$ cat src/rtl/iir_decim_out.sv
// iir_decim_out: decimating output stage for iir_N.
// Integrates DEC = 2**LOG2DEC samples, emits the rounded and saturated mean
// through a 2-entry valid/ready FIFO, and keeps sticky overrun/saturation flags.
module iir_decim_out #(
  parameter int BITWIDTH = 32,
  parameter int LOG2DEC  = 2,
  parameter int OUTW     = 16
) (
  input  logic                clk,
  input  logic                rst,
  input  logic [BITWIDTH-1:0] x_in,
  input  logic                in_en,
  output logic [OUTW-1:0]     dout,
  output logic                dout_valid,
  input  logic                dout_ready,
  output logic                ovr_flag,
  output logic                sat_flag,
  input  logic                clr_flags
);

  localparam int DEC  = 1 << LOG2DEC;
  localparam int ACCW = BITWIDTH + LOG2DEC;   // wide enough for DEC full-scale samples
  localparam int RW   = ACCW + 1;             // headroom for the rounding offset
  localparam int CW   = (LOG2DEC > 0) ? LOG2DEC : 1;
  localparam logic [CW-1:0]        CNT_LAST = CW'(DEC - 1);
  localparam logic signed [RW-1:0] MAXV     = RW'((longint'(1) <<< (OUTW - 1)) - 1);
  localparam logic signed [RW-1:0] MINV     = RW'(-(longint'(1) <<< (OUTW - 1)));

  logic signed [ACCW-1:0] r_acc;
  logic [CW-1:0]          r_cnt;

  logic signed [ACCW-1:0] w_sum;
  logic signed [RW-1:0]   w_rnd;
  logic                   w_dump;
  logic                   w_hi;
  logic                   w_lo;
  logic                   w_clip;
  logic [OUTW-1:0]        w_res;

  // Running sum including the sample on the input this cycle.
  assign w_sum  = r_acc + ACCW'($signed(x_in));
  assign w_dump = in_en & (r_cnt == CNT_LAST);

  // Mean with round-half-up; a plain pass-through when there is no decimation.
  generate
    if (LOG2DEC == 0) begin : g_nodec
      assign w_rnd = RW'(w_sum);
    end else begin : g_dec
      assign w_rnd = (RW'(w_sum) + RW'(longint'(1) <<< (LOG2DEC - 1))) >>> LOG2DEC;
    end
  endgenerate

  assign w_hi   = (w_rnd > MAXV);
  assign w_lo   = (w_rnd < MINV);
  assign w_clip = w_hi | w_lo;
  assign w_res  = w_hi ? MAXV[OUTW-1:0] : (w_lo ? MINV[OUTW-1:0] : w_rnd[OUTW-1:0]);

  // Accumulate samples; the dump edge restarts the frame from zero.
  always_ff @(posedge clk or negedge rst) begin
    if (!rst) begin
      r_acc <= '0;
      r_cnt <= '0;
    end else if (in_en) begin
      if (w_dump) begin
        r_acc <= '0;
        r_cnt <= '0;
      end else begin
        r_acc <= w_sum;
        r_cnt <= r_cnt + CW'(1);
      end
    end
  end

  // ---------------- 2-entry output FIFO ----------------
  logic [OUTW-1:0] r_mem [2];
  logic            r_rd;
  logic            r_wr;
  logic [1:0]      r_occ;

  logic w_full;
  logic w_pop;
  logic w_push;
  logic w_drop;

  assign dout_valid = (r_occ != 2'd0);
  assign w_full     = (r_occ == 2'd2);
  assign w_pop      = dout_valid & dout_ready;
  // A pop on the same edge frees the slot, so a full FIFO still accepts.
  assign w_push     = w_dump & (~w_full | w_pop);
  assign w_drop     = w_dump & w_full & ~w_pop;
  assign dout       = dout_valid ? r_mem[r_rd] : '0;

  // FIFO storage, pointers and occupancy.
  always_ff @(posedge clk or negedge rst) begin
    if (!rst) begin
      r_mem[0] <= '0;
      r_mem[1] <= '0;
      r_rd     <= 1'b0;
      r_wr     <= 1'b0;
      r_occ    <= 2'd0;
    end else begin
      if (w_push) r_mem[r_wr] <= w_res;
      r_wr <= r_wr ^ w_push;
      r_rd <= r_rd ^ w_pop;
      case ({w_push, w_pop})
        2'b10:   r_occ <= r_occ + 2'd1;
        2'b01:   r_occ <= r_occ - 2'd1;
        default: r_occ <= r_occ;
      endcase
    end
  end

  // Sticky flags; a set on the clearing edge takes priority.
  always_ff @(posedge clk or negedge rst) begin
    if (!rst) begin
      ovr_flag <= 1'b0;
      sat_flag <= 1'b0;
    end else begin
      ovr_flag <= (ovr_flag & ~clr_flags) | w_drop;
      sat_flag <= (sat_flag & ~clr_flags) | (w_dump & w_clip);
    end
  end

endmodule
$ cat config.mk
export PLATFORM = asap7
export DESIGN_NAME = iir_decim_out
export DESIGN_NICKNAME = d
export VERILOG_FILES = /design/src/rtl/iir_decim_out.sv
export SDC_FILE = /design/constraint.sdc
export NUM_CORES = 1
export LEC_CHECK = 0
export ABC_CLOCK_PERIOD_IN_PS = 610
export CORE_AREA = 1 1 15.7 19.6
export CORNER = BC
export DETAILED_ROUTE_END_ITERATION = 8
export DIE_AREA = 0 0 16.7 20.6
export DONT_BUFFER_PORTS = 1
export GPL_TIMING_DRIVEN = 0
export PLACE_DENSITY = 0.57
export SLEW_MARGIN = 20
export SYNTH_ARGS = -nofsm -noshare
export SYNTH_HDL_FRONTEND = slang
export SYNTH_SLANG_ARGS = --single-unit
$ cat constraint.sdc
# times in ps, capacitances in fF
create_clock -name clk -period 610 [get_ports clk]
set_input_delay 122 -clock clk [delete_from_list [all_inputs] [get_ports clk]]
set_output_delay 122 -clock clk [all_outputs]
set_load 0.5 [all_outputs]
$ cat asap7_excerpts/config.mk
# From asap7/config.mk (excerpt)
# The design's config.mk overrides what is set with ?=.
export DONT_USE_CELLS          = *x1p*_ASAP7* *xp*_ASAP7*
export DONT_USE_CELLS          += SDF* ICG*
export IO_PLACER_H             ?= M4
export IO_PLACER_V             ?= M5
export PLACE_DENSITY ?= 0.60
export MIN_ROUTING_LAYER       ?= M2
export MIN_CLK_ROUTING_LAYER   ?= M4
export MAX_ROUTING_LAYER       ?= M7
$ cat asap7_excerpts/tech.lef
# From asap7/lef/asap7_tech_1x_201209.lef (excerpt)
LAYER M2
  TYPE ROUTING ;
  DIRECTION HORIZONTAL ;
  WIDTH 0.018 ;
  PITCH 0.045 0.036 ;
END M2
LAYER M3
  TYPE ROUTING ;
  DIRECTION VERTICAL ;
  PITCH 0.036 ;
  WIDTH 0.018 ;
END M3
LAYER M4
  TYPE ROUTING ;
  DIRECTION HORIZONTAL ;
  PITCH 0.048 ;
  WIDTH 0.024 ;
END M4
LAYER M5
  TYPE ROUTING ;
  DIRECTION VERTICAL ;
  PITCH 0.048 ;
  WIDTH 0.024 ;
END M5
LAYER M6
  TYPE ROUTING ;
  DIRECTION HORIZONTAL ;
  PITCH 0.064 ;
  WIDTH 0.032 ;
END M6
LAYER M7
  TYPE ROUTING ;
  DIRECTION VERTICAL ;
  PITCH 0.064 ;
  WIDTH 0.032 ;
  TYPE ROUTING ;
  DIRECTION VERTICAL ;
END M7
# From asap7/lef/asap7sc7p5t_28_R_1x_220121a.lef (excerpt)
SITE asap7sc7p5t
  CLASS CORE ;
  SIZE 0.054 BY 0.270 ;
END asap7sc7p5t
$ cat asap7_excerpts/setRC.tcl
# From asap7/setRC.tcl (excerpt)
# kohm/um and fF/um, for estimates until the routed wires are extracted.
set_layer_rc -layer M2 -resistance 4.62311E-02 -capacitance 1.84542E-01
set_layer_rc -layer M3 -resistance 3.63251E-02 -capacitance 1.53955E-01
set_layer_rc -layer M4 -resistance 2.03083E-02 -capacitance 1.89434E-01
set_layer_rc -layer M5 -resistance 1.93005E-02 -capacitance 1.71593E-01
set_layer_rc -layer M6 -resistance 1.18619E-02 -capacitance 1.76146E-01
set_layer_rc -layer M7 -resistance 1.25311E-02 -capacitance 1.47030E-01
set_wire_rc -signal -resistance 3.23151E-02 -capacitance 1.73323E-01
set_wire_rc -clock -resistance 5.13971E-02 -capacitance 1.44549E-01
$ cat asap7_excerpts/cells.lib
/* An excerpt, not the whole library; the values are those that the flow read. It holds, for a
   selection of cell families, the type with the most instances after synthesis. Some cells of the
   worst setup path after synthesis are included. Some of that path's arcs have their delay table,
   in full. Of an arc's conditions, only those that set its delay on the path are kept. All files
   have the units and conditions of the first. Other cells, attributes and tables are omitted. */
/* asap7/lib/NLDM/asap7sc7p5t_INVBUF_RVT_FF_nldm_220122.lib.gz */
library (asap7sc7p5t_INVBUF_RVT_FF_nldm_211120) {
  delay_model : table_lookup;
  capacitive_load_unit (1,ff);
  leakage_power_unit : "1pW";
  time_unit : "1ps";
  voltage_unit : "1V";
  nom_temperature : 0;
  nom_voltage : 0.77;
  operating_conditions (PVT_0P77V_0C) {
    process : 1;
    temperature : 0;
    voltage : 0.77;
  }
  cell (INVx1_ASAP7_75t_R) {
    area : 0.04374;
    leakage_power () {
      value : 32.6162;
    }
    pin (Y) {
      direction : output;
      function : "!A";
      max_capacitance : 46.08;
    }
    pin (A) {
      direction : input;
      capacitance : 0.683716;
      rise_capacitance : 0.683678;
      fall_capacitance : 0.683716;
    }
  }
}
/* asap7/lib/NLDM/asap7sc7p5t_SIMPLE_RVT_FF_nldm_211120.lib.gz */
library (asap7sc7p5t_SIMPLE_RVT_FF_nldm_250407) {
  lu_table_template (delay_template_7x7) {
    variable_1 : input_net_transition;
    variable_2 : total_output_net_capacitance;
  }
  cell (AND2x2_ASAP7_75t_R) {
    area : 0.08748;
    cell_leakage_power : 91.3895;
    leakage_power () {
      value : 91.3895;
    }
    pin (Y) {
      direction : output;
      function : "(A * B)";
      max_capacitance : 92.16;
    }
    pin (A) {
      direction : input;
      capacitance : 0.565527;
      rise_capacitance : 0.565527;
      fall_capacitance : 0.554236;
    }
    pin (B) {
      direction : input;
      capacitance : 0.577011;
      rise_capacitance : 0.576139;
      fall_capacitance : 0.577011;
    }
  }
  cell (AND5x2_ASAP7_75t_R) {
    area : 0.2916;
    pin (Y) {
      direction : output;
      function : "(A * B * C * D * E)";
      max_capacitance : 368.64;
      timing () {
        related_pin : "E";
        timing_sense : positive_unate;
        timing_type : combinational;
        cell_rise (delay_template_7x7) {
          index_1 ("5, 10, 20, 40, 80, 160, 320");
          index_2 ("5.76, 11.52, 23.04, 46.08, 92.16, 184.32, 368.64");
          values ( \
            "35.9003, 44.987, 61.1572, 91.8857, 152.695, 274.155, 516.956", \
            "36.7176, 45.8078, 61.9676, 92.703, 153.517, 274.996, 517.848", \
            "37.9501, 47.04, 63.2101, 93.9456, 154.758, 276.242, 519.095", \
            "39.7124, 48.8193, 65.0136, 95.7728, 156.586, 278.061, 520.869", \
            "41.7991, 51.0256, 67.3478, 98.1788, 159.009, 280.44, 523.337", \
            "43.8943, 53.3024, 69.7457, 100.691, 161.687, 283.104, 525.983", \
            "44.7968, 54.7121, 71.6465, 102.9, 163.937, 285.655, 528.368" \
          );
        }
      }
    }
    pin (A) {
      direction : input;
      capacitance : 1.08663;
      rise_capacitance : 1.08328;
      fall_capacitance : 1.08663;
    }
    pin (B) {
      direction : input;
      capacitance : 1.0386;
      rise_capacitance : 1.0386;
      fall_capacitance : 1.00759;
    }
    pin (C) {
      direction : input;
      capacitance : 1.07039;
      rise_capacitance : 1.07039;
      fall_capacitance : 1.03911;
    }
    pin (D) {
      direction : input;
      capacitance : 1.03709;
      rise_capacitance : 1.03709;
      fall_capacitance : 1.00225;
    }
    pin (E) {
      direction : input;
      capacitance : 1.02537;
      rise_capacitance : 1.02537;
      fall_capacitance : 0.990492;
    }
  }
  cell (XNOR2x1_ASAP7_75t_R) {
    area : 0.17496;
    pin (Y) {
      direction : output;
      function : "(A * B) + (!A * !B)";
      max_capacitance : 46.08;
      timing () {
        related_pin : "B";
        timing_sense : positive_unate;
        timing_type : combinational;
        when : "A";
        cell_fall (delay_template_7x7) {
          index_1 ("5, 10, 20, 40, 80, 160, 320");
          index_2 ("0.72, 1.44, 2.88, 5.76, 11.52, 23.04, 46.08");
          values ( \
            "12.7984, 14.541, 17.7088, 23.6464, 35.2547, 58.2376, 104.11", \
            "14.4769, 16.2106, 19.374, 25.3237, 36.9455, 59.9355, 105.808", \
            "17.4439, 19.1772, 22.3421, 28.3124, 39.9252, 62.9411, 108.824", \
            "21.6984, 23.4853, 26.6843, 32.6886, 44.311, 67.3414, 113.256", \
            "27.6138, 29.4802, 32.7527, 38.7506, 50.395, 73.4259, 119.31", \
            "35.854, 37.8868, 41.3263, 47.4095, 58.9865, 81.9792, 127.911", \
            "47.7367, 50.0179, 53.7534, 59.998, 71.5407, 94.4728, 140.307" \
          );
        }
      }
    }
    pin (A) {
      direction : input;
      capacitance : 1.68122;
      rise_capacitance : 1.63658;
      fall_capacitance : 1.68122;
    }
    pin (B) {
      direction : input;
      capacitance : 1.69924;
      rise_capacitance : 1.68495;
      fall_capacitance : 1.69924;
    }
  }
}
/* asap7/lib/NLDM/asap7sc7p5t_SEQ_RVT_FF_nldm_220123.lib */
library (asap7sc7p5t_SEQ_RVT_FF_nldm_220123) {
  cell (DFFASRHQNx1_ASAP7_75t_R) {
    area : 0.37908;
    leakage_power () {
      value : 190.671;
    }
    pin (QN) {
      direction : output;
      function : "IQN";
      max_capacitance : 46.08;
    }
    pin (CLK) {
      direction : input;
      capacitance : 0.503152;
      rise_capacitance : 0.503152;
      fall_capacitance : 0.502958;
    }
    pin (D) {
      direction : input;
      capacitance : 0.623429;
      rise_capacitance : 0.623429;
      fall_capacitance : 0.620511;
    }
    pin (RESETN) {
      direction : input;
      capacitance : 0.802909;
      rise_capacitance : 0.802909;
      fall_capacitance : 0.800303;
    }
    pin (SETN) {
      direction : input;
      capacitance : 1.16446;
      rise_capacitance : 1.16211;
      fall_capacitance : 1.16446;
    }
    ff (IQN,IQNN) {
      clear : "!SETN";
      clocked_on : "CLK";
      next_state : "!D";
      preset : "!RESETN";
    }
  }
}
### Word-level counts from Yosys, hierarchy flattened

Cells that the tools add are included.

* bits in registers: 74
* word-level logic and storage cells: 57

* $add $sub $neg: 5
* $lt $le $gt $ge: 5
* eq/ne operators: 4
* muxes and demuxes: 12
* bitwise operators: 19
* reduce and logical (&&, ||, !) cells: 3

Operators by type and width (number)
* $mux 16: 7
* $add 34x3->35 const B: 1
* $add 34x32->34: 1
* $mux 34: 1
* $gt 33x16->1 const B: 1
* $lt 33x16->1 const B: 1
* $bwmux 32: 1
* $demux 16 s1: 1
* $and 1x1->1: 8
* $eq 2x2->1 const B: 3
* $add 2x1->2 const B: 2
* $ge 2x2->1 const B: 2
* $not 1->2: 2
* $or 1x1->1: 4
* $pmux 2 s2: 1
* $reduce_bool 2->1: 2
* $not 1->1: 3
* $eq 2x1->1 const B: 1
* $lt 2x1->1 const B: 1
* $mux 2: 1
* $sub 2x1->2 const B: 1
* $xor 1x1->1: 2
* $logic_and 1x1->1: 1

### Longest topological paths before layout

* word-level depth: 6
* depth in mapped cells: 18
* depth with buffers taken out: 17

### Least setup slack after synthesis

Ideal clock, no wire load.

* path kind: input -> register
* start point: input port x_in[0]
* end point: register r_mem[28] (netlist name)
* arrival: 534.1 ps
* required time: 601.6 ps
* path slack: 67.5 ps
* stages on the path: 17
* buffers on the path: 1
* path through: AND2x2 -> FAx1 -> XNOR2x1 -> XNOR2x1 -> OR2x2 -> AOI21x1 -> AND4x2 -> AND5x2 -> AND5x2 -> AND5x2 -> AND5x2 -> XNOR2x1 -> AND5x1 -> AND4x1 -> OA21x2 -> BUFx12f -> AOI221x1

* longest elaborated chain between the ends: 6
* elaborated cells between the ends (all ways): 7

RTL lines
* start: declaration: RTL line 11 `input logic [BITWIDTH-1:0] x_in,`
* $add 34x32->34 (*): RTL line 41 `assign w_sum = r_acc + ACCW'($signed(x_in));`
* $add 34x3->35 (*): RTL line 49 `assign w_rnd = (RW'(w_sum) + RW'(longint'(1) <<< (LOG2DEC - 1))) >>> LOG2DEC;`
* $lt 33x16->1: RTL line 54 `assign w_lo = (w_rnd < MINV);`
* $mux 16: RTL line 56 `assign w_res = w_hi ? MAXV[OUTW-1:0] : (w_lo ? MINV[OUTW-1:0] : w_rnd[OUTW-1:0]);`
* $mux 16 (*): RTL line 56
* $bwmux 32 (*): RTL line 102 `if (w_push) r_mem[r_wr] <= w_res;`
* end signal: indexed assignment: RTL line 102
* end: declaration: RTL line 75 `logic [OUTW-1:0] r_mem [2];`

Every way passes the cells marked *; elsewhere a longest branch is shown, timed or not.
A chain may end at the register's enable or synchronous reset.

### Final worst setup path

* start point: input port x_in[0]
* end point: register r_mem[8] (netlist name)

Same word-level chain as after synthesis.

### Cells and area after synthesis, for the excerpt's cell types

Cells by type
* DFFASRHQNx1: number 74, area of all instances 28.052 µm²
* AND2x2: number 74, area of all instances 6.474 µm²
* INVx1: number 69, area of all instances 3.018 µm²
* XNOR2x1: number 5, area of all instances 0.875 µm²
* AND5x2: number 4, area of all instances 1.166 µm²
* other types (43): number 605, area of all instances 71.952 µm²
* all cells: number 831, area of all instances 111.537 µm²

### Cell delays on the worst setup path before layout

Ideal clock, no wire load.

* path kind: input -> register
* input arrival: 122.0 ps

Arcs
* AND2x2: pins B->Y, edges rise->rise, input transition 0.0 ps, load capacitance 1.65 fF, arc delay 13.5 ps, arrival at the output 135.5 ps
* FAx1: pins CI->CON, edges rise->fall, input transition 9.2 ps, load capacitance 2.36 fF, arc delay 19.1 ps, arrival at the output 154.6 ps
* XNOR2x1: pins A->Y, edges fall->fall, input transition 32.5 ps, load capacitance 3.38 fF, arc delay 25.4 ps, arrival at the output 180.0 ps
* XNOR2x1: pins B->Y, edges fall->fall, input transition 23.3 ps, load capacitance 1.65 fF, arc delay 20.4 ps, arrival at the output 200.3 ps
* OR2x2: pins B->Y, edges fall->fall, input transition 15.7 ps, load capacitance 2.51 fF, arc delay 21.3 ps, arrival at the output 221.6 ps
* AOI21x1: pins B->Y, edges fall->rise, input transition 11.3 ps, load capacitance 2.74 fF, arc delay 14.8 ps, arrival at the output 236.3 ps
* AND4x2: pins D->Y, edges rise->rise, input transition 22.7 ps, load capacitance 3.15 fF, arc delay 32.0 ps, arrival at the output 268.3 ps
* AND5x2: pins B->Y, edges rise->rise, input transition 17.4 ps, load capacitance 3.31 fF, arc delay 31.0 ps, arrival at the output 299.3 ps
* AND5x2: pins D->Y, edges rise->rise, input transition 17.6 ps, load capacitance 3.55 fF, arc delay 34.5 ps, arrival at the output 333.8 ps
* AND5x2: pins D->Y, edges rise->rise, input transition 18.6 ps, load capacitance 7.69 fF, arc delay 41.1 ps, arrival at the output 374.9 ps
* AND5x2: pins E->Y, edges rise->rise, input transition 30.6 ps, load capacitance 1.68 fF, arc delay 32.4 ps, arrival at the output 407.3 ps
* XNOR2x1: pins B->Y, edges rise->rise, input transition 13.1 ps, load capacitance 0.52 fF, arc delay 15.4 ps, arrival at the output 422.7 ps
* AND5x1: pins D->Y, edges rise->rise, input transition 12.1 ps, load capacitance 0.61 fF, arc delay 29.7 ps, arrival at the output 452.4 ps
* AND4x1: pins B->Y, edges rise->rise, input transition 11.7 ps, load capacitance 1.87 fF, arc delay 25.9 ps, arrival at the output 478.4 ps
* OA21x2: pins A2->Y, edges rise->rise, input transition 17.2 ps, load capacitance 6.45 fF, arc delay 26.4 ps, arrival at the output 504.8 ps
* BUFx12f: pins A->Y, edges rise->rise, input transition 23.5 ps, load capacitance 10.88 fF, arc delay 18.0 ps, arrival at the output 522.8 ps
* AOI221x1: pins B1->Y, edges rise->fall, input transition 10.4 ps, load capacitance 0.62 fF, arc delay 11.3 ps, arrival at the output 534.1 ps

* arrival: 534.1 ps
* required time: 601.6 ps
* path slack: 67.5 ps

==> impl_results.md <==
* Status: completed
* Fmax at between 1.5 and 2 GHz
* CTS H-Tree Depth at 3
* Final period utilization at between 80% and 90%
* M4 WL at about 160 um
* Post-CTS Repair Setup Buffers at 0
* Yosys cell types at 48
* GR Util All Layers at 9.32%
* Critical Path RT at about 650 ps
* Detail Route Antenna Nets at 0
* Die Height at 20.6 um
* Clk_skew at approximately 4.4 ps
* Pre-CTS setup slack at 37.5 ps
* Post-detailed-placement half-perimeter wirelength at ~2100 um
* Via count at roughly 8400
* M3 WL at about 1500 um
* Endpoint class of the critical path: register
* Max Cap Viol at 0
* PwrDens at around 16000 nW/um2
* WP data arrival at 557 ps
* Min cycle time layout at 522 ps
* Drt wl/cell at around 2.5 um
* CTS buffer count at 9
* Synth warn at 1
* Reg2Reg Setup Slack at 92 ps
* M2 WL at about 1000 um
* Root Buffer: BUFx4
* Final Hold Viols at 0
* Final instance area at between 100 and 150 um2
* CP Launch Type: primary input
* Cts hold-fix bufs at 0
* GPL Wtd Cong at 0.600
* Via count of the first global-routing pass at 7471
* Slew @ Worst Pin at ~99 ps
* Worst vdd ir at between 3 and 4 mV
* Origin of the worst setup path: x_in[0]
* RSZ-0062 raised after global routing: false
* Slew Viols, Final at 0
* Setup violators final at 0
* Cell Area, Synth at 112 um2
* Core outline area at 269 um2
* Clock latency at the later pin of the worst-skew pair at roughly 51 ps
* Max Buffers Root-to-Sink at 2
* R2R Path End: r_mem[8]
* Fin nets at approximately 950
* Fin worst setup slack at roughly 88 ps
* ANT cells at 0
* Final Hold Slack at approximately 38 ps
* Die area at 344 um2
* Total gr overflow at 0
* Final WL at 2690 um
* Drt drc at 0
* Starting Density at roughly two fifths
* Drt first pass iters at 4
* Area grow syn2layout at 8.14%
* Crit Path Max Fanout at 10
* Sequential area share after synthesis at 25.2%
* Post-synthesis area per instance at 0.134 um2
* Boundary pin count at 56
* Port-buffer cells at 0
* Largest net degree at the start of global routing at 75
* CTS tree: built
* Clock Pin Slew Worst Setup and Hold Paths at 21 ps
* Worst rel slew slack at between 60% and 70%
* Placed inst area at between 100 and 150 um2
* Design Power at 1950 uW
* Pleak at ~0.070 uW
* Layout cell share with drive strength beyond 1 at between 30% and 40%
* Mapped Cells at about 830
* Rows at between 60 and 70
* Die X at about 17 um
* CTS sink count at 74
* Worst hold path class: reg2reg
* Fin Setup TNS at 0 ps
* Critical path endpoint: r_mem[8]
* Initial drt markers at 246
* Via/cell ratio at 7.96
* First-pass GRT wire length at slightly above 4000 um
* Reg2reg start: r_acc[0]
* Post-synthesis register bit count at 74
* Resized cells post-CTS at 0
* Worst-case reg-to-reg path depth at 18
* Kind of critical path: in2reg
-- cells by family after synthesis --
group | share of synthesized area [%]
other cells | 0.0392
simple gates | 24.6
compound gates | 32.4
buf+inv | 4.98
flops | 25.2
xor+xnor | 12.0
fa+ha+maj | 0.889
-- worst min path at each step --
stage	start	endpoint	slack [ps]	cells after the start
CTS	ovr_flag	ovr_flag	38	1
global route	r_mem[8]	r_mem[8]	39	1
floorplan	ovr_flag	ovr_flag	36	1
global placement	ovr_flag	ovr_flag	37	1
detailed placement	ovr_flag	ovr_flag	38	1
finish	ovr_flag	ovr_flag	38	1
-- through the flow --
stage                     utilization, %  std cells
after global routing                44.9       1056
after global placement              44.2       1040
after detailed placement            44.2       1040
after CTS                           44.9       1056
final                               44.9       1056
after floorplan                        -        904
-- routing by layer --
| layer | GRT usage (%) | up-vias | share of wire (%) |
|---|---|---|---|
| M7 | 0 | - | 0 |
| M5 | 2.15 | 0 | 2.5 |
| M3 | 21.0 | 327 | 55 |
| M2 | 19.5 | 4853 | 36 |
| M4 | 2.11 | 65 | 6.1 |
| M1 | - | 3165 | - |
| M6 | 0 | 0 | 0 |
-- layout make-up --
cell class / count / area [um2]
Fill cell: 1466 / 148
Multi-Input combinational cell: 658 / 77.9
Sequential cell: 74 / 28.1
Tap cell: 136 / 3.97
Tie cell: 74 / 3.24
Inverter: 72 / 3.22
Buffer: 26 / 2.33
Clock buffer: 10 / 1.15
Clock inverter: 6 / 0.773
-- where the power goes --
group / internal [uW] / switching, uW / total, uW
sequential: 297 / 67.0 / 364
clock: 53.4 / 79.8 / 133
combinational: 692 / 759 / 1450
-- registers in the layout (all words and copies together), names as in the netlist --
register and count:
ovr_flag 1, r_acc 34, r_cnt 2, r_mem 32
r_occ 2, r_rd 1, r_wr 1, sat_flag 1
-- critical path: stages --
cell and delay, ps:
AND2x2 13, FAx1 24, INVx1 13, MAJx2 26, OA211x2 28, OA211x2 26
OR3x1 23, XOR2x2 32, AND3x1 34, AND5x1 38, AND4x1 35, XNOR2x2 26
AND5x1 31, AOI21x1 14, BUFx2 28, AO21x1 26, AOI22x1 13
-- cells in the final DEF (no fill, tap or decap), types with 9 or more instances in the layout --
cell and instances:
XNOR2x2 61, AND2x2 74, AOI22x1 20, OR2x2 25
OA21x2 31, AOI221x1 14, NAND2x1 42, BUFx2 22
AO21x1 52, AO22x1 30, XOR2x2 17, NOR2x1 14
AOI21x1 11, OR3x1 23, OAI21x1 25, INVx1 69
TIEHIx1 74, OR4x1 11, OA211x2 55, AND3x1 41
AND4x1 24, NAND3x1 10, BUFx4 9, DFFASRHQNx1 74
AO32x1 13
-- Yosys cell counts (all sizes together) --
cell | number | area [um2]
AND2 | 74 | 6.47
DFFASRHQN | 74 | 28.1
INV | 72 | 3.22
XNOR2 | 66 | 10.7
OA211 | 55 | 6.42
AO21 | 52 | 4.55
AND3 | 42 | 3.69
NAND2 | 42 | 3.67
OA21 | 31 | 3.16
AO22 | 30 | 3.94
BUF | 26 | 2.33
AND4 | 25 | 2.57
OAI21 | 25 | 2.92
OR2 | 25 | 2.19
OR3 | 23 | 2.01
AOI22 | 20 | 2.92
XOR2 | 17 | 2.73
AOI221 | 14 | 2.86
NOR2 | 14 | 1.22
AO32 | 13 | 1.52
AND5 | 12 | 2.10
AOI21 | 11 | 1.28
OR4 | 11 | 1.12
NAND3 | 10 | 1.60
AO211 | 6 | 1.40
AO31 | 6 | 1.40
MAJ | 6 | 0.787
OA22 | 5 | 0.729
AO221 | 4 | 0.583
NOR3 | 4 | 0.642
AOI211 | 3 | 0.525
OA31 | 3 | 0.656
OAI22 | 3 | 0.437
OA221 | 2 | 0.467
AO222 | 1 | 0.175
FA | 1 | 0.204
OA222 | 1 | 0.175
OR5 | 1 | 0.117
TIEHI | 1 | 0.0437
(Power assumes the default switching activity.)
